--- src/rtl/cpu_pkg.sv ---
// cpu_pkg: shared constants, IR field positions and step encoding for the CPU control sequencer.
package cpu_pkg;
    localparam int REG_SEL_W = 3;
    localparam int OP_W      = 3;
    localparam int NREG      = 2 ** REG_SEL_W;
    localparam int IR_W      = OP_W + 2 * REG_SEL_W;
    localparam int Y_LSB     = 0;
    localparam int X_LSB     = REG_SEL_W;
    localparam int OP_LSB    = 2 * REG_SEL_W;
    localparam logic [OP_W-1:0] OP_MV  = 3'b000;
    localparam logic [OP_W-1:0] OP_MVI = 3'b001;
    localparam logic [OP_W-1:0] OP_ADD = 3'b010;
    localparam logic [OP_W-1:0] OP_SUB = 3'b011;
    typedef enum logic [1:0] {T0, T1, T2, T3} step_t;
endpackage

--- src/rtl/dec3to8.sv ---
// dec3to8: one-hot decoder with enable; all outputs low when disabled.
module dec3to8 #(
    parameter int W = 3
) (
    input  logic           en_i,
    input  logic [W-1:0]   sel_i,
    output logic [2**W-1:0] y_o
);
    assign y_o = en_i ? {{(2**W-1){1'b0}}, 1'b1} << sel_i : '0;
endmodule

--- src/rtl/cpu_control.sv ---
// cpu_control: T0..T3 step counter and per-step control strobe decode for the bus-based CPU.
import cpu_pkg::*;
module cpu_control (
    input  logic            clock,
    input  logic            reset,
    input  logic            run,
    input  logic [IR_W-1:0] ir,
    output logic            irin,
    output logic [NREG-1:0] rin,
    output logic [NREG-1:0] rout,
    output logic            ain,
    output logic            gin,
    output logic            gout,
    output logic            dinout,
    output logic            addsub,
    output logic            done,
    output logic [1:0]      step
);
    step_t step_q, step_d;
    logic [OP_W-1:0] op;
    logic [REG_SEL_W-1:0] x, y, rout_sel;
    logic rin_en, rout_en, arith;
    assign op    = ir[OP_LSB +: OP_W];
    assign x     = ir[X_LSB +: REG_SEL_W];
    assign y     = ir[Y_LSB +: REG_SEL_W];
    assign arith = op == OP_ADD || op == OP_SUB;
    assign step  = reset ? T0 : step_q;
    always_comb begin
        irin     = 1'b0;
        rin_en   = 1'b0;
        rout_en  = 1'b0;
        rout_sel = y;
        ain      = 1'b0;
        gin      = 1'b0;
        gout     = 1'b0;
        dinout   = 1'b0;
        addsub   = 1'b0;
        done     = 1'b0;
        if (!reset) begin
            case (step_q)
                T0: irin = run;
                T1: begin
                    rin_en   = op == OP_MV || op == OP_MVI;
                    rout_en  = op == OP_MV || arith;
                    rout_sel = arith ? x : y;
                    dinout   = op == OP_MVI;
                    ain      = arith;
                    done     = !arith;
                end
                T2: begin
                    rout_en = arith;
                    gin     = arith;
                    addsub  = op == OP_SUB;
                end
                T3: begin
                    gout   = arith;
                    rin_en = arith;
                    done   = 1'b1;
                end
                default: ;
            endcase
        end
        // done always wins so a finished instruction never advances past its last step
        step_d = done ? T0 : step_q == T0 ? (run ? T1 : T0) : step_t'(step_q + 2'd1);
    end
    always_ff @(posedge clock) step_q <= reset ? T0 : step_d;
    dec3to8 #(.W(REG_SEL_W)) u_rin  (.en_i(rin_en),  .sel_i(x),        .y_o(rin));
    dec3to8 #(.W(REG_SEL_W)) u_rout (.en_i(rout_en), .sel_i(rout_sel), .y_o(rout));
endmodule

--- config.mk ---
export PLATFORM = ihp-sg13g2
export DESIGN_NAME = cpu_control
export DESIGN_NICKNAME = d
export VERILOG_FILES = /design/src/rtl/cpu_pkg.sv /design/src/rtl/dec3to8.sv /design/src/rtl/cpu_control.sv
export SDC_FILE = /design/constraint.sdc
export NUM_CORES = 1
export LEC_CHECK = 0
export BUFFER_PORTS_ARGS = -buffer_cell sg13g2_buf_2
export CAP_MARGIN = 20
export CORE_AREA = 18 18 81 84
export CTS_CLUSTER_SIZE = 7
export DETAILED_ROUTE_END_ITERATION = 12
export DIE_AREA = 0 0 99 102
export GPL_TIMING_DRIVEN = 0
export PLACE_DENSITY = 0.54
export SKIP_CTS_REPAIR_TIMING = 1
export SYNTH_ARGS = -nofsm -noshare
export SYNTH_HDL_FRONTEND = slang
export SYNTH_SLANG_ARGS = --single-unit
--- constraint.sdc ---
create_clock -name clock -period 1.1 [get_ports clock]
set_input_delay 0.11 -clock clock [delete_from_list [all_inputs] [get_ports clock]]
set_output_delay 0.11 -clock clock [all_outputs]
set_load 0.005 [all_outputs]
# Word-level counts from Yosys, hierarchy flattened
# Cells that the tools add are included.
# totals
ff_bits	2
output_inout_bits	25
elab_cells	43
# classes
addsub	1
eq_ne	6
shift	2
mux	26
reduce_logical	7
# op_table
operator	n
$mux W1	16
$mux W8	2
$shl A1 B3 Y8 const A	2
$mux W3	3
$eq A3 B2 Y1 const B	2
$pmux W1 S2	3
$eq A2 B2 Y1 const B	2
$mux W2	2
$eq A3 B1 Y1 const B	1
$logic_not A3 Y1	1
$logic_or A1 B1 Y1	3
$add A2 B1 Y2 const B	1
$eq A2 B1 Y1 const B	1
$logic_not A2 Y1	1
$reduce_or A2 Y1	1
$logic_not A1 Y1	1

# Depth between registers and ports, before layout
# logic_depth
word_depth	7
ltp_mapped	7
ltp_nobuf	5

# Cells and area by module
# Synthesis repeated with hierarchy kept, for this count alone.
# hier_totals
hier_cells	60
hier_area_um2	667.7
# modules_own_cells
mod	n_inst	cells_each	area_each_um2
cpu_control	1	34	428.2
dec3to8	2	13	119.8

# Worst setup path before layout
# Ideal clock, no wire load.
# synth_timing
path_type	register to output
start	reg step_q[0]
end	out rout[3]
arrival_ns	0.789
required_time_ns	0.990
path_slack_ns	0.201
path_stages_with_launch	8
path_buffers	2
path_cell_list	dfrbpq_1 -> buf_8 -> nor2b_2 -> nand3_1 -> buf_4 -> inv_8 -> nand4_1 -> a21oi_1
# synth_via
elab_chain_len	5
elab_cells_between_ends	8
cone_classes	eq/ne (2); shift (1); mux (5)
# synth_lines
item	line	text
start, declared	cpu_control.sv:19	step_t step_q, step_d;
start signal, assigned	cpu_control.sv:66	always_ff @(posedge clock) step_q <= reset ? T0 : step_d;
$eq A2 B1 Y1	cpu_control.sv:40	case (step_q)
$mux W3	cpu_control.sv:40	
$mux W3	cpu_control.sv:39	if (!reset) begin
$shl A1 B3 Y8	dec3to8.sv:9	assign y_o = en_i ? {{(2**W-1){1'b0}}, 1'b1} << sel_i : '0;
$mux W8 *	dec3to8.sv:9	
end, declared	cpu_control.sv:10	output logic [NREG-1:0] rout,
# Every way passes the cells marked *; elsewhere a longest branch is shown, timed or not.

# Final worst setup path
# Same ends and word-level chain as after synthesis.

==> reports/results.txt <==
Status: complete, but fails checks
Failing checks: negative setup slack
Vias/cell: 5.29
Cell internal pwr: 0.207 mW
Top post-synthesis cells by area: nand4_1 13%, nor2_1 12%, dfrbpq_1 12%
Fin. Hold Viols: 0
Worst VDD drop: 2570 uV
Hold_sp: reset
Finish-stage setup viols: 8
H-tree Lvls: 1
Metal4 routed WL: 16 um
Routed Antenna Nets: 0
Dpl hpwl: 2.20 mm
Reg2Reg Capture Point: step_q[1]$_SDFF_PP0_
Yosys top cell area share: 13.3%
Synth Flop Type: dfrbpq_1
Critical Path RT: 990 ps
WS Path Type: register to output port
Layout cell share with drive strength beyond 1: 41.5%
Pins over their fanout limit: 0
Worst flop-to-flop path startpoint: step_q[0]$_SDFF_PP0_
Gate power share: 35.2%
Reg-to-reg slack, setup: 400 ps
Max Root-Sink Buffers: 2
Detailed Route Iter0 Violations: 57
DR WL Metal3: 1.21 mm
Inserted Clock Buffers: 3
Yosys reg bits: 2
Synth area leader: nand4_1
Post-Syn Area: 818 sq um
WL final: 2.67 mm
Worst-margin pin slew: 142 ps
Gr ovfl total: 0
Top-count cell post-synth: nor2_1
Avg Inst Size Synth: 10.1 sq um
WL/cell: 20.5 um
Pre-CTS WS: -484 ps
Hold path cells: 2
Die Wd: 99 um
R2R depth: 5
CTS root buf: buf_2
Row count: 17
Net Sw Power: 0.0768 mW
Vias: 688
Leakage power: 171 nW
Register area share after synthesis: 12.0%
Metal2 WL: 1.44 mm
P&R area growth vs syn: 66.3%
Registers with the most flip-flops: step_q: 2 flops
Clock Skews: 0.759 ps
TritonCTS clock tree: built
Post-synth top cells: 14 x nor2_1, 10 x a21oi_1, 10 x nand4_1
Largest register FFs: 2
Fin crit period: 1240 ps
Port Buffers: 34
Sw frac: 27.0%
Clock transition at path regs: 20 ps
Die H: 102 um
Global placer's final weighted congestion: 0.559
Flop pwr share: 37.6%
Hold WC Path Type: input port to register
Synth Warn #: 1
First-pass GRT wire length: 4.03 mm
Fin cells: 130
Critical Path Source Type: register
GRT Total Usage: 3.65%
# diodes: 0
Clk pwr share: 27.2%
Top achievable clock speed: 805 MHz
Die area: 10100 sq um
Reg with most FFs: step_q
Initial antenna violation count: 0
Initial Utilization: 20.4%
Largest net degree at the start of global routing: 9
Worst Slack Setup Final: -143 ps
Well Taps: 0
Power Dens Cells: 209 nW/um^2
Synthesized instance count: 81
Residual DRC count: 0
Nets: 144
RSZ-0062 raised after global routing: yes
Vias in the first global route: 670
Yosys cell types: 21
# IOs: 37
CP endpoint kind: output port
Max transition margin: 94.3%
Max FO, Critical Path: 8
Core Box Area: 4010 sq um
CP arrival: 1130 ps
First-pass detailed-route iteration total: 4
Hold endpoint: step_q[1]$_SDFF_PP0_
Period utilization: 113%
Dpl cells: 121
MaxCap Viol Count: 0
Total power: 0.284 mW
Fin. max-slew vios: 0
Clk sinks: 2
Clk Latency, worst-skew pair: 130 ps
## cell type report
type                       count  area [sq um]
buffer                         3          32.7
clock buffer                   3          27.2
fill                         293          2650
inverter                      10          67.1
multi-input combinational     64           601
sequential                     2           102
tie                            2          14.5
timing repair buffer          46           517
## how the worst max path moves through the flow
stage	start	to	depth (start not counted)
2_1_floorplan	step_q[0]$_SDFF_PP0_	rout[3]	7
3_3_place_gp	step_q[0]$_SDFF_PP0_	rout[3]	8
3_5_place_dp	step_q[0]$_SDFF_PP0_	rout[3]	11
4_1_cts	step_q[0]$_SDFF_PP0_	rout[3]	11
5_1_grt	step_q[0]$_SDFF_PP0_	rout[3]	10
6_report	step_q[0]$_SDFF_PP0_	rout[3]	10
## placed cells by master (no fill, tap or decap), types with 2 or more instances in the layout
| master | n |
|---|---|
| nor2b_2 | 2 |
| buf_16 | 3 |
| nand2b_1 | 2 |
| nand2_1 | 4 |
| buf_2 | 43 |
| dfrbpq_2 | 2 |
| a21oi_1 | 9 |
| nor2_1 | 14 |
| tiehi | 2 |
| nor4_1 | 2 |
| buf_1 | 5 |
| nor2b_1 | 3 |
| inv_1 | 9 |
| nand4_1 | 10 |
| nor3_1 | 3 |
| nand3_1 | 9 |
## power groups by stage
stage	clock network [mW]	logic (mW)	registers [mW]
final	0.0774	0.0999	0.107
after CTS	0.0812	0.0862	0.105
after floorplan	0	0.0489	0.105
after detailed placement	0	0.0859	0.105
after global routing	0.0876	0.111	0.107
after global placement	0	0.0818	0.105
## through the flow
step,setup TNS (ps),instance area [sq um],util [%],hold slack (ps)
global placement,0,1130,28.3,287
CTS,-5110,1200,29.9,155
finish,-912,1360,33.9,154
floorplan,0,826,-,166
detailed placement,-3630,1170,29.2,291
global route,-1580,1360,33.9,163
## worst max-delay path: stages (launching register included)
cell and delay (ps):
dfrbpq_2 200, buf_16 80, nor2b_2 90, nand3_1 70, buf_4 100, buf_16 80
inv_8 30, buf_16 60, nand4_1 80, a21oi_1 110, buf_2 100
## per-layer routing
metal	global-route usage, %	vias up	share of wire [%]
Metal5	0	-	0
Metal4	0	0	0.60
Metal3	5.91	7	45
Metal2	8.98	302	54
Metal1	-	379	-
## cell families after synthesis
kind of cell / count (synthesis) / share of synthesized area (%)
simple gates: 51 / 56.1
buf+inv: 14 / 15.1
compound gates: 11 / 12.4
flops: 2 / 12.0
xor+xnor: 2 / 3.55
other cells: 1 / 0.887
No activity file was read; power rests on OpenSTA's default activity.
